<file path="src/rtl/gb_pkg.sv">
// Shared definitions for the bus cycle controller: default bus widths,
// wait counter width and the T-state encoding seen on t_cycle.
package gb_pkg;

  localparam int unsigned ADDR_SIZE_DEF = 16;
  localparam int unsigned DATA_SIZE_DEF = 8;
  localparam int unsigned WAIT_CNT_W    = 8;

  typedef enum logic [1:0] {
    T0 = 2'b00,
    T1 = 2'b01,
    T2 = 2'b10,
    T3 = 2'b11
  } tstate_e;

endpackage

</file>
<file path="src/rtl/bus_cycle_ctrl_tcycle_counter.sv">
// T-state sequencer: free-running T0..T3 with a T2 stall while memory
// is busy, an 8-bit wait counter and a sticky timeout flag.
module tcycle_counter
  import gb_pkg::*;
#(
  parameter int unsigned MAX_WAIT = 15
) (
  input  logic    clk_i,
  input  logic    rst_i,
  input  logic    busy_i,
  input  logic    mem_wait_i,
  output tstate_e state_o,
  output logic    leave_t2_o,
  output logic    timeout_o
);

  localparam logic [WAIT_CNT_W-1:0] MaxWait = WAIT_CNT_W'(MAX_WAIT);

  tstate_e                state_q, state_d;
  logic [WAIT_CNT_W-1:0]  wait_q, wait_d;
  logic                   timeout_q, timeout_d;
  logic                   leaveT2;

  // State, wait counter and sticky timeout registers.
  always_ff @(posedge clk_i) begin
    if (rst_i) begin
      state_q   <= T0;
      wait_q    <= '0;
      timeout_q <= 1'b0;
    end else begin
      state_q   <= state_d;
      wait_q    <= wait_d;
      timeout_q <= timeout_d;
    end
  end

  // Advance one T-state per clock; T2 stalls only for an active access
  // with memory busy, and a full wait counter forces the advance.
  always_comb begin
    state_d   = state_q;
    wait_d    = wait_q;
    timeout_d = timeout_q;
    leaveT2   = 1'b0;
    unique case (state_q)
      T0: state_d = T1;
      T1: state_d = T2;
      T2: begin
        if (busy_i && mem_wait_i) begin
          if (wait_q == MaxWait) begin
            timeout_d = 1'b1;
            state_d   = T3;
            leaveT2   = 1'b1;
            wait_d    = '0;
          end else begin
            wait_d = wait_q + 1'b1;
          end
        end else begin
          state_d = T3;
          leaveT2 = 1'b1;
          wait_d  = '0;
        end
      end
      T3: state_d = T0;
    endcase
  end

  assign state_o    = state_q;
  assign leave_t2_o = leaveT2;
  assign timeout_o  = timeout_q;

endmodule

</file>
<file path="src/rtl/bus_cycle_ctrl.sv">
// Memory-bus master: accepts one request per M-cycle at T0 and drives the
// address, strobes, write data and read-data return around the T-states.
module bus_cycle_ctrl
  import gb_pkg::*;
#(
  parameter int unsigned ADDR_SIZE = ADDR_SIZE_DEF,
  parameter int unsigned DATA_SIZE = DATA_SIZE_DEF,
  parameter int unsigned MAX_WAIT  = 15
) (
  input  logic                 clk,
  input  logic                 rst,
  input  logic                 req,
  input  logic                 req_we,
  input  logic                 req_fetch,
  input  logic [ADDR_SIZE-1:0] req_addr,
  input  logic [DATA_SIZE-1:0] req_wdata,
  output logic                 req_ack,
  output logic [DATA_SIZE-1:0] rdata,
  output logic                 rdata_valid,
  input  logic [DATA_SIZE-1:0] mem_rdata,
  input  logic                 mem_wait,
  output logic [ADDR_SIZE-1:0] addr_bus,
  output logic [DATA_SIZE-1:0] data_out,
  output logic                 rd,
  output logic                 wr,
  output logic [1:0]           t_cycle,
  output logic                 m1t1,
  output logic                 bus_timeout
);

  tstate_e tState;
  logic    leaveT2;

  logic                 busy_q, busy_d;
  logic                 we_q, we_d;
  logic [DATA_SIZE-1:0] wdata_q, wdata_d;
  logic [ADDR_SIZE-1:0] addrBus_q, addrBus_d;
  logic [DATA_SIZE-1:0] dataOut_q, dataOut_d;
  logic                 rd_q, rd_d;
  logic                 wr_q, wr_d;
  logic                 reqAck_q, reqAck_d;
  logic                 m1t1_q, m1t1_d;
  logic [DATA_SIZE-1:0] rdata_q, rdata_d;
  logic                 rdataValid_q, rdataValid_d;

  tcycle_counter #(
    .MAX_WAIT (MAX_WAIT)
  ) u_tcycle (
    .clk_i      (clk),
    .rst_i      (rst),
    .busy_i     (busy_q),
    .mem_wait_i (mem_wait),
    .state_o    (tState),
    .leave_t2_o (leaveT2),
    .timeout_o  (bus_timeout)
  );

  // Register all bus-side outputs and the latched request.
  always_ff @(posedge clk) begin
    if (rst) begin
      busy_q       <= 1'b0;
      we_q         <= 1'b0;
      wdata_q      <= '0;
      addrBus_q    <= '0;
      dataOut_q    <= '0;
      rd_q         <= 1'b0;
      wr_q         <= 1'b0;
      reqAck_q     <= 1'b0;
      m1t1_q       <= 1'b0;
      rdata_q      <= '0;
      rdataValid_q <= 1'b0;
    end else begin
      busy_q       <= busy_d;
      we_q         <= we_d;
      wdata_q      <= wdata_d;
      addrBus_q    <= addrBus_d;
      dataOut_q    <= dataOut_d;
      rd_q         <= rd_d;
      wr_q         <= wr_d;
      reqAck_q     <= reqAck_d;
      m1t1_q       <= m1t1_d;
      rdata_q      <= rdata_d;
      rdataValid_q <= rdataValid_d;
    end
  end

  // Decide what the next T-state shows, keyed on the state being left:
  // T3 leads into T0 (accept), T0 into T1 (write data), T2 into T3 (capture).
  always_comb begin
    busy_d       = busy_q;
    we_d         = we_q;
    wdata_d      = wdata_q;
    addrBus_d    = addrBus_q;
    dataOut_d    = dataOut_q;
    rd_d         = rd_q;
    wr_d         = wr_q;
    reqAck_d     = 1'b0;
    m1t1_d       = 1'b0;
    rdata_d      = rdata_q;
    rdataValid_d = 1'b0;
    unique case (tState)
      T3: begin
        busy_d = req;
        rd_d   = req & ~req_we;
        wr_d   = 1'b0;
        if (req) begin
          we_d      = req_we;
          wdata_d   = req_wdata;
          addrBus_d = req_addr;
          reqAck_d  = 1'b1;
          m1t1_d    = req_fetch & ~req_we;
        end
      end
      T0: begin
        if (busy_q && we_q) begin
          wr_d      = 1'b1;
          dataOut_d = wdata_q;
        end
      end
      T1: begin
      end
      T2: begin
        if (leaveT2) begin
          rd_d = 1'b0;
          wr_d = 1'b0;
          if (busy_q && !we_q) begin
            rdata_d      = mem_rdata;
            rdataValid_d = 1'b1;
          end
        end
      end
    endcase
  end

  assign req_ack     = reqAck_q;
  assign rdata       = rdata_q;
  assign rdata_valid = rdataValid_q;
  assign addr_bus    = addrBus_q;
  assign data_out    = dataOut_q;
  assign rd          = rd_q;
  assign wr          = wr_q;
  assign t_cycle     = tState;
  assign m1t1        = m1t1_q;

endmodule

</file>
<file path="config.mk">
export PLATFORM = ihp-sg13g2
export DESIGN_NAME = bus_cycle_ctrl
export DESIGN_NICKNAME = d
export VERILOG_FILES = /design/src/rtl/gb_pkg.sv /design/src/rtl/bus_cycle_ctrl_tcycle_counter.sv /design/src/rtl/bus_cycle_ctrl.sv
export SDC_FILE = /design/constraint.sdc
export NUM_CORES = 1
export LEC_CHECK = 0
export BUFFER_PORTS_ARGS = -buffer_cell sg13g2_buf_2
export CAP_MARGIN = 15
export CORE_ASPECT_RATIO = 1.1
export CORE_MARGIN = 20
export CORE_UTILIZATION = 34
export CTS_BUF_LIST = sg13g2_buf_16
export CTS_CLUSTER_DIAMETER = 120
export CTS_CLUSTER_SIZE = 7
export DETAILED_ROUTE_END_ITERATION = 16
export GPL_TIMING_DRIVEN = 0
export HOLD_SLACK_MARGIN = 0.05
export PLACE_DENSITY = 0.54
export RECOVER_POWER = 100
export SETUP_SLACK_MARGIN = 0.02
export SYNTH_ARGS = -nofsm -noshare
export SYNTH_HDL_FRONTEND = slang
export SYNTH_SLANG_ARGS = --single-unit
export TNS_END_PERCENT = 1
</file>
<file path="constraint.sdc">
create_clock -name clk -period 0.9 [get_ports clk]
set_input_delay 0.225 -clock clk [delete_from_list [all_inputs] [get_ports clk]]
set_output_delay 0.225 -clock clk [all_outputs]
set_load 0.03 [all_outputs]
</file>
==> results of run 1 <==
## what timing repair did
item	4_1_cts	5_1_grt
setup endpoints to repair	58	59
pin swaps	31	8
gates resized for setup	74	18
gates cloned	0	0
setup buffers	18	1
## flip-flops by register name (all words and copies together) (netlist names)
| register | count |
|---|---|
| u_tcycle.wait_q | 8 |
| u_tcycle.timeout_o | 1 |
| req_ack | 1 |
| m1t1 | 1 |
| rdata | 8 |
| data_out | 8 |
| rdata_valid | 1 |
| rd | 1 |
| wr | 1 |
| u_tcycle.state_o | 2 |
| busy_q | 1 |
| we_q | 1 |
| addr_bus | 16 |
| wdata_q | 8 |
## metrics by stage
step | instances | worst slack (ps) | setup TNS [ps] | hold WS [ps] | area, um^2
floorplan | 340 | -142 | -3730 | 273 | 5270
global placement | 417 | -237 | -10000 | 278 | 5970
detailed placement | 435 | -653 | -26520 | 274 | 6100
CTS | 479 | -183 | -4220 | 159 | 7510
global route | 480 | -268 | -8670 | 163 | 7520
finish | 480 | -176 | -5010 | 175 | 7520
## where the power goes
part | total, W | internal, W | switching (W)
clock | 0.00381 | 0.00277 | 0.00104
combinational | 0.000311 | 0.000142 | 0.000170
sequential | 0.00354 | 0.00353 | 0.0000109
total | 0.00766 | 0.00644 | 0.00122
## layout by cell type (no fill, tap or decap)
cell      netlist  routed
tiehi           1      58
buf_1          12      57
nand2_1        67      56
dfrbpq_1       58      54
buf_2           3      47
a21oi_1        51      44
buf_16          1      24
inv_1           6      20
nand3_1        17      17
buf_8           2      13
o21ai_1        12      12
nand2_2         0      11
nand2b_1       10      10
nor2_1         10       9
a21oi_2         1       8
nand4_1         5       5
buf_4           1       4
nor3_2          2       4
dfrbpq_2        0       4
and3_1          3       3
nor2_2          2       3
nor2b_1         3       3
a221oi_1        2       2
nor3_1          4       2
or2_2           2       2
and2_1          2       2
a22oi_1         2       2
nand3b_1        1       1
and4_1          1       1
nor4_2          1       1
a21o_1          1       1
## path summary, 6_finish.rpt
check	from	cells after the start	to	slack, ps
max	u_tcycle.wait_q[2]$_SDFFE_PP0P_	7	rdata[1]$_SDFFE_PP0P_	-180
min	req_fetch	2	m1t1$_SDFF_PP0_	180
max reg2reg	u_tcycle.wait_q[2]$_SDFFE_PP0P_	7	rdata[1]$_SDFFE_PP0P_	-180
min reg2reg	u_tcycle.timeout_o$_SDFFE_PP0P_	2	u_tcycle.timeout_o$_SDFFE_PP0P_	280
## cells by family after synthesis
family | share of synthesized area
AOI/OAI and AO/OA | 0.134
buffers and inverters | 0.0523
DFF | 0.585
other | 0.00149
and+or+nand+nor | 0.227
## layer usage
metal	up-vias	track usage	share of wire
Metal3	20	0.0958	0.41
Metal4	0	0	0.0076
Metal2	1082	0.166	0.58
Metal1	1339	-	-
Metal5	-	0	0
## worst register-to-register path: cells and delay by family (launching register included)
kind                   cells  stage delay [ps]
DFF                        1              200
buffers and inverters      3              280
AOI/OAI and AO/OA          2              190
and+or+nand+nor            2              280
## cell type report
type                       count  area, um^2  area share
timing repair buffer         112        1240       0.165
buffer                        16         283      0.0376
sequential                    58        2850       0.379
clock buffer                  17         771       0.103
tie                           58         421      0.0560
clock inverter                14        76.2      0.0101
multi-input combinational    199        1850       0.246
inverter                       6        32.7     0.00434
==> out/qor.yml, run 1 <==
outcome: "finished with violations"
violations: "fanout limit, setup timing"
clk_pin_slew_ps: 20
routabilityCongestion: 0.514
category_of_the_worst_setup_path_launch_point: "register"
cts_sinks: 58
routedWlPerCell_um: 23.8
wirelength_metal2_mm: 6.62
critical_path.top_delay_family: "simple AND/OR/NAND/NOR gates"
synthesis.area_mm2: 0.00486
globalRoute.totalOverflow: 0
ys.warnings.count: 1
cellLeakagePower_nw: 445
ioPinCount: 78
grt_pass1_wl_mm: 17.2
final_max_slew_viol_count: 0
clock_tree.htree_level_count: 4
fill_count: 770
syn_to_final_growth_pct: 54.9
crit_fanout: 8
die_y_um: 165
power.ir.vdd_worst_mv: 29.2
drt_iter0_markers: 105
number_of_buffers_inserted_during_clock_tree_synthesis: 17
horizontal_extent_of_the_die_um: 154
cts_tree: "built"
fin_crit_sh: 1.20
critical_path.n_buffers_inverters: 3
seq_area_frac_synth: 0.585
postRouteWirelength_mm: 11.4
drt_pre_antenna_iters: 4
synth.most_common_cell: "nand2_1"
hold_path_class: "in2reg"
mean_area_per_synthesized_cell_um2: 17.2
drive_above_1_share: 0.252
viasPerCell: 5.09
start_util: 0.353
required_ps: 980
die_area_mm2: 0.0255
via_count_of_the_first_global_routing_pass: 2480
final_critical_path_setup_slack_ps: -176
max_freq_ghz: 0.930
metal4_length_um: 87
grt.total_usage: 0.0631
fin_skew_ps: 6.50
metal3_wirelength_mm: 4.73
route.vias.total: 2441
synth.distinct_cells: 29
synthDominantAreaCellType: "dfrbpq_1"
utilization: 0.547
design.core.area_mm2: 0.0138
synth_top_area_share: 0.585
finalHoldViolCount: 0
timing.final.setup_violations: 50
tightestPinTransition_ps: 226
row_count: 32
clock_latency_ps: 210
synth_cells: 283
detail-route-antenna-nets: 0
cts_max_path_buffers: 2
cp_slowest_stage_delay_ps: 200
rsz0062_at_grt: "true"
criticalPathCategory: "reg2reg"
arrival_ps: 1160
crit_slowest_cell: "dfrbpq_2"
cts-root-buf: "buf_16"
grt_antenna_before_repair: 0
largest_net_degree_at_the_start_of_global_routing: 17
slew_headroom: 0.910
synthTopCellsByArea: "dfrbpq_1 (59%), nand2_1 (10%), a21oi_1 (9.5%), nand3_1 (3.2%), o21ai_1 (2.2%)"
worst_setup_path_end_kind: "register"
max-cap-violations: 0
period_minus_slack_ps: 1080
powerDensity_mw_per_mm2: 1020
tapcell.inserted: 0
ys_top_cells_by_count: "nand2_1 (67), dfrbpq_1 (58), a21oi_1 (51)"
postSynthRegisterBits: 58
cts_hold_buf: 0
fanout_violations: 1
total_power_w: 0.00766
antenna_cells_inserted: 0
drt_drc_violations_left: 0
nets: 506
buffer_ports.inserted: 77
worst_path_most_repeated_cell: "buf_8"
synth_top_flop_cell: "dfrbpq_1"
crit_chain: "and4_1, buf_8, buf_8, a21o_1, buf_4, nand3_1, a21oi_1"
detailed_place_hpwl_mm: 8.60
Note: power is estimated with default switching activity, not from simulation.
==> inputs of run 2 (changes only) <==
Settings changed: ABC_AREA from default to 1.
==> out/qor.yml, run 2 <==
outcome: "finished with violations"
violations: "fanout limit, setup timing"
synth_top_area_share: 0.594
nets: 518
routedWlPerCell_um: 21.8
tightestPinTransition_ps: 194
synth_cells: 285
ioPinCount: 78
cts_tree: "built"
synth.most_common_cell: "dfrbpq_1"
seq_area_frac_synth: 0.594
reg2reg_depth: 9
row_count: 32
postSynthRegisterBits: 58
route.vias.total: 2311
viasPerCell: 4.77
horizontal_extent_of_the_die_um: 153
largest_net_degree_at_the_start_of_global_routing: 17
fin_skew_ps: 6.54
postRouteWirelength_mm: 10.5
drt_drc_violations_left: 0
detail-route-antenna-nets: 0
critical_path.top_delay_family: "simple AND/OR/NAND/NOR gates"
final_critical_path_setup_slack_ps: -146
globalRoutemetal2Util: 0.144
cts_sinks: 58
yosys-mux-area-fraction: 0
hold_path_depth: 3
drt_pre_antenna_iters: 4
compound_gate_fraction_of_synth_area: 0.151
final_cell_mix: "buf_1 (69), tiehi (58), dfrbpq_1 (52)"
die_y_um: 164
cts-root-buf: "buf_16"
antenna_cells_inserted: 0
cts_hold_buf: 0
drive_above_1_share: 0.260
synthDominantAreaCellType: "dfrbpq_1"
ys.warnings.count: 1
die_area_mm2: 0.0252
synthTopCellsByArea: "dfrbpq_1 (59%), a21oi_1 (7.4%), o21ai_1 (6.6%), inv_1 (4.9%), nand2_1 (4.7%)"
tapcell.inserted: 0
buffer_ports.inserted: 76
slew_headroom: 0.923
clk_pin_slew_ps: 20
start_util: 0.351
grt_use_metal4: 0
category_of_the_worst_setup_path_launch_point: "register"
criticalPathCategory: "reg2reg"
whs_ps: 166
clock_tree.htree_level_count: 4
path_depth: 9
worst_path_most_repeated_cell: "nor2_2"
synthesis.area_mm2: 0.00478
detailed_place_hpwl_mm: 7.61
arrival_ps: 1130
cellLeakagePower_nw: 446
basic_gate_share_of_the_synthesized_area_counting_and_or_nand_and_nor_cells: 0.167
drt_iter0_markers: 81
gr-max-usage-layer: "Metal2"
totalNegativeSetupSlack_ps: -2410
ys_top_cells_by_count: "dfrbpq_1 (58), inv_1 (43), a21oi_1 (39)"
clock_latency_ps: 210
crit_chain: "nor3_2, buf_1, nand2_2, nand2b_2, and2_1, buf_8, buf_16, nor2_2, nor2_2"
finalHoldViolCount: 0
synth_xor_xnor_area_share: 0.00303
powerDensity_mw_per_mm2: 1060
mean_area_per_synthesized_cell_um2: 16.8
metal3_usage: 0.0960
synth.distinct_cells: 27
cp_slowest_stage_delay_ps: 230
crit_slowest_cell: "dfrbpq_1"
cts_max_path_buffers: 2
fin_crit_sh: 1.16
power.ir.vdd_worst_mv: 15.3
timing.final.setup_violations: 46
globalRoute.totalOverflow: 0
rsz0062_at_grt: "true"
design.core.area_mm2: 0.0136
period_minus_slack_ps: 1050
final_common_cell: "buf_1"
via_count_of_the_first_global_routing_pass: 2435
final_max_slew_viol_count: 0
grt.total_usage: 0.0584
crit_fanout: 8
number_of_flip_flops_in_the_largest_register: 16
max-cap-violations: 0
syn_to_final_growth_pct: 50.5
max_freq_ghz: 0.956
routabilityCongestion: 0.533
required_ps: 980
fanout_violations: 1
grt_antenna_before_repair: 0
critical_path.n_buffers_inverters: 3
largest_family_of_logic_cells_by_synthesized_area: "simple AND/OR/NAND/NOR gates"
hold_path_class: "in2reg"
number_of_buffers_inserted_during_clock_tree_synthesis: 17
worst_setup_path_end_kind: "register"
synth_top_flop_cell: "dfrbpq_1"
grt_pass1_wl_mm: 15.9
[run 2: per-stage QoR]
step	std cells	power, W	util	area, um^2	worst slack, ps
floorplan	342	0.00376	-	5200	-145
global placement	418	0.00387	0.432	5890	-283
detailed placement	435	0.00388	0.441	6010	-398
CTS	480	0.00768	0.528	7200	-98.2
global route	484	0.00782	0.527	7200	-188
finish	484	0.00761	0.527	7200	-146
[run 2: final cells by class]
class                      count  area [um^2]
timing repair buffer         119         1110
fill                         806         6450
clock inverter                 6         32.7
buffer                        16          169
multi-input combinational    165         1580
inverter                      45          261
sequential                    58         2850
clock buffer                  17          771
tie                           58          421
[run 2: path summary, 6_finish.rpt]
path / startpoint / end / slack (ps)
worst max-delay path: u_tcycle.wait_q[4]$_SDFFE_PP0P_ / rdata[5]$_SDFFE_PP0P_ / -150
worst min-delay path: req_fetch / m1t1$_SDFF_PP0_ / 170
worst max register to register: u_tcycle.wait_q[4]$_SDFFE_PP0P_ / rdata[5]$_SDFFE_PP0P_ / -150
worst min register to register: data_out[4]$_SDFFE_PP0P_ / data_out[4]$_SDFFE_PP0P_ / 280
[run 2: power by group]
group | internal, W | total [W] | switching [W]
combinational | 0.000125 | 0.000300 | 0.000175
clock | 0.00274 | 0.00373 | 0.000990
sequential | 0.00356 | 0.00358 | 0.0000172
total | 0.00642 | 0.00761 | 0.00118
[run 2: what timing repair did]
item,in CTS,in global routing
pin swaps,15,7
setup endpoints to repair,56,56
gates resized for setup,55,9
setup buffers,22,4
cloned,0,0
[run 2: kinds of logic after synthesis]
logic type | after synthesis
AOI/OAI and AO/OA | 78
xor gates and xnor gates | 1
buffers and inverters | 61
DFF | 58
other | 1
and+or+nand+nor | 86
[run 2: worst register-to-register path: stages, from the launching register on]
cell and delay (ps):
dfrbpq_1 230, nor3_2 130, buf_1 100, nand2_2 60, nand2b_2 40, and2_1 110, buf_8 80, buf_16 70
nor2_2 40, nor2_2 50
[run 2: layer usage]
layer | routed length (um) | vias to the layer above
Metal3 | 4750 | 29
Metal4 | 110 | 0
Metal5 | 0 | -
Metal2 | 5690 | 981
Metal1 | - | 1301
==> inputs of run 3 (changes only) <==
Settings changed: BUFFER_PORTS_ARGS -buffer_cell sg13g2_buf_2 to default, DONT_BUFFER_PORTS from default to 1, PLACE_DENSITY 0.54 to 0.47.
==> out/qor.yml, run 3 (synthesis gave the netlist of run 2 again) <==
clock_latency_ps: 210
area_of_combinational_cells_with_multiple_inputs_mm2: 0.00159
hold_start: "req_fetch"
grt_antenna_before_repair: 0
outcome: "finished with violations"
number_of_buffers_inserted_during_clock_tree_synthesis: 17
place_worst_setup_slack_ps: -402
ff_latch_area_mm2: 0.00285
max_freq_ghz: 0.954
fin_skew_ps: 4.13
grt.total_usage: 0.0528
criticalPathCategory: "reg2reg"
crit_fanout: 7
tightestPinTransition_ps: 197
viasPerCell: 4.85
routedWlPerCell_um: 23.4
design.core.area_mm2: 0.0136
route.vias.total: 1934
hold_path_class: "in2reg"
fill_count: 821
fin_crit_sh: 1.16
drt_iter0_markers: 53
antenna_cells_inserted: 0
cp_slowest_stage_delay_ps: 240
detail-route-antenna-nets: 0
cts_tree: "built"
cts_sinks: 58
powerDensity_mw_per_mm2: 1160
clock_tree.htree_level_count: 4
largest_net_degree_at_the_start_of_global_routing: 17
drt_pre_antenna_iters: 4
slew_headroom: 0.922
detailed_place_hpwl_mm: 7.30
drt_drc_violations_left: 0
ioPinCount: 78
die_area_mm2: 0.0252
crit_slowest_cell: "dfrbpq_2"
required_ps: 980
violations: "fanout limit, setup timing"
totalNegativeSetupSlack_ps: -4320
globalRoute.totalOverflow: 0
worst_setup_path_end_kind: "register"
final_critical_path_setup_slack_ps: -148
critPathLaunch: "u_tcycle.state_o[0]$_SDFFE_PP0P_"
drive_above_1_share: 0.216
row_count: 32
postRouteWirelength_mm: 9.35
cts-root-buf: "buf_16"
r2r-start: "u_tcycle.state_o[0]$_SDFFE_PP0P_"
final_common_cell: "tiehi"
power.ir.vdd_worst_mv: 18.2
die_y_um: 164
syn_to_final_growth_pct: 36.6
horizontal_extent_of_the_die_um: 153
category_of_the_worst_setup_path_launch_point: "register"
timing.final.setup_violations: 52
critical_path.top_delay_family: "simple AND/OR/NAND/NOR gates"
final_cell_mix: "tiehi (58), inv_1 (56), dfrbpq_1 (55)"
whs_ps: 108
arrival_ps: 1130
max-cap-violations: 0
utilization: 0.479
cts_max_path_buffers: 2
nets: 424
clk_pin_slew_ps: 20
period_minus_slack_ps: 1050
crit_chain: "nand2b_1, buf_4, buf_8, nor2_2, buf_8, nand2_2, nand2_2, nand2_2, a21oi_2"
cellLeakagePower_nw: 482
final_max_slew_viol_count: 0
worst_path_most_repeated_cell: "nand2_2"
total_power_w: 0.00760
tapcell.inserted: 0
number_of_flip_flops_in_the_largest_register: 16
grt_pass1_wl_mm: 14.0
finalHoldViolCount: 0
start_util: 0.351
routabilityCongestion: 0.510
rsz0062_at_grt: "true"
critical_path.n_buffers_inverters: 3
fanout_violations: 1
buffer_ports.inserted: 0
via_count_of_the_first_global_routing_pass: 2074
## run 3: cell types whose count changed in the layout (fill, tap and decap cells not counted), sizes merged
| cell | change |
|---|---|
| inv | +9 |
| buf | -94 |
## run 3: final timing paths
| kind | to | slack, ps | depth (start not counted) |
|---|---|---|---|
| hold reg to reg | wdata_q[6]$_SDFFE_PP0P_ | 280 | 2 |
| hold / removal | m1t1$_SDFF_PP0_ | 110 | 2 |
| setup reg to reg | wr$_SDFFE_PP0P_ | -150 | 9 |
| setup / recovery | wr$_SDFFE_PP0P_ | -150 | 9 |
## run 3: final cells by class
| type | count | share of cell area |
|---|---|---|
| flip-flops and latches | 58 | 0.436 |
| tie cells | 58 | 0.0644 |
| inverters | 45 | 0.0392 |
| repair buffers | 25 | 0.0572 |
| clock inverters | 15 | 0.0125 |
| plain buffers | 16 | 0.0297 |
| clock buffers | 17 | 0.118 |
| multi-input cells | 165 | 0.243 |
## run 3: worst register-to-register path, delay by kind of cell (launching register included)
kind            cells  stage delay [ps]
compound gates      1               60
buf+inv             3              260
flops               1              240
simple gates        5              370
## run 3: timing repair
item                       4_1_cts  5_1_grt
setup endpoints to repair       57       56
setup buffers                    7        1
hold endpoints to repair         0        0
pin swaps                       13        4
hold buffers                     0        0
resized for setup               55        9
## run 3: per-layer routing
metal,vias to the layer above,routed length [um],global-route usage
Metal3,13,4310,0.0871
Metal5,-,0,0
Metal4,0,84,0.000936
Metal2,792,4960,0.129
Metal1,1129,-,-
## run 3: power breakdown
part	switching, W	internal, W
registers	0.0000565	0.00356
logic	0.000118	0.0000801
clock network	0.00101	0.00277
## run 3: per-stage QoR
step | cells | cell area (um^2)
2_1_floorplan | 342 | 5200
3_3_place_gp | 342 | 5200
3_5_place_dp | 359 | 5320
4_1_cts | 398 | 6490
5_1_grt | 399 | 6530
6_report | 399 | 6530
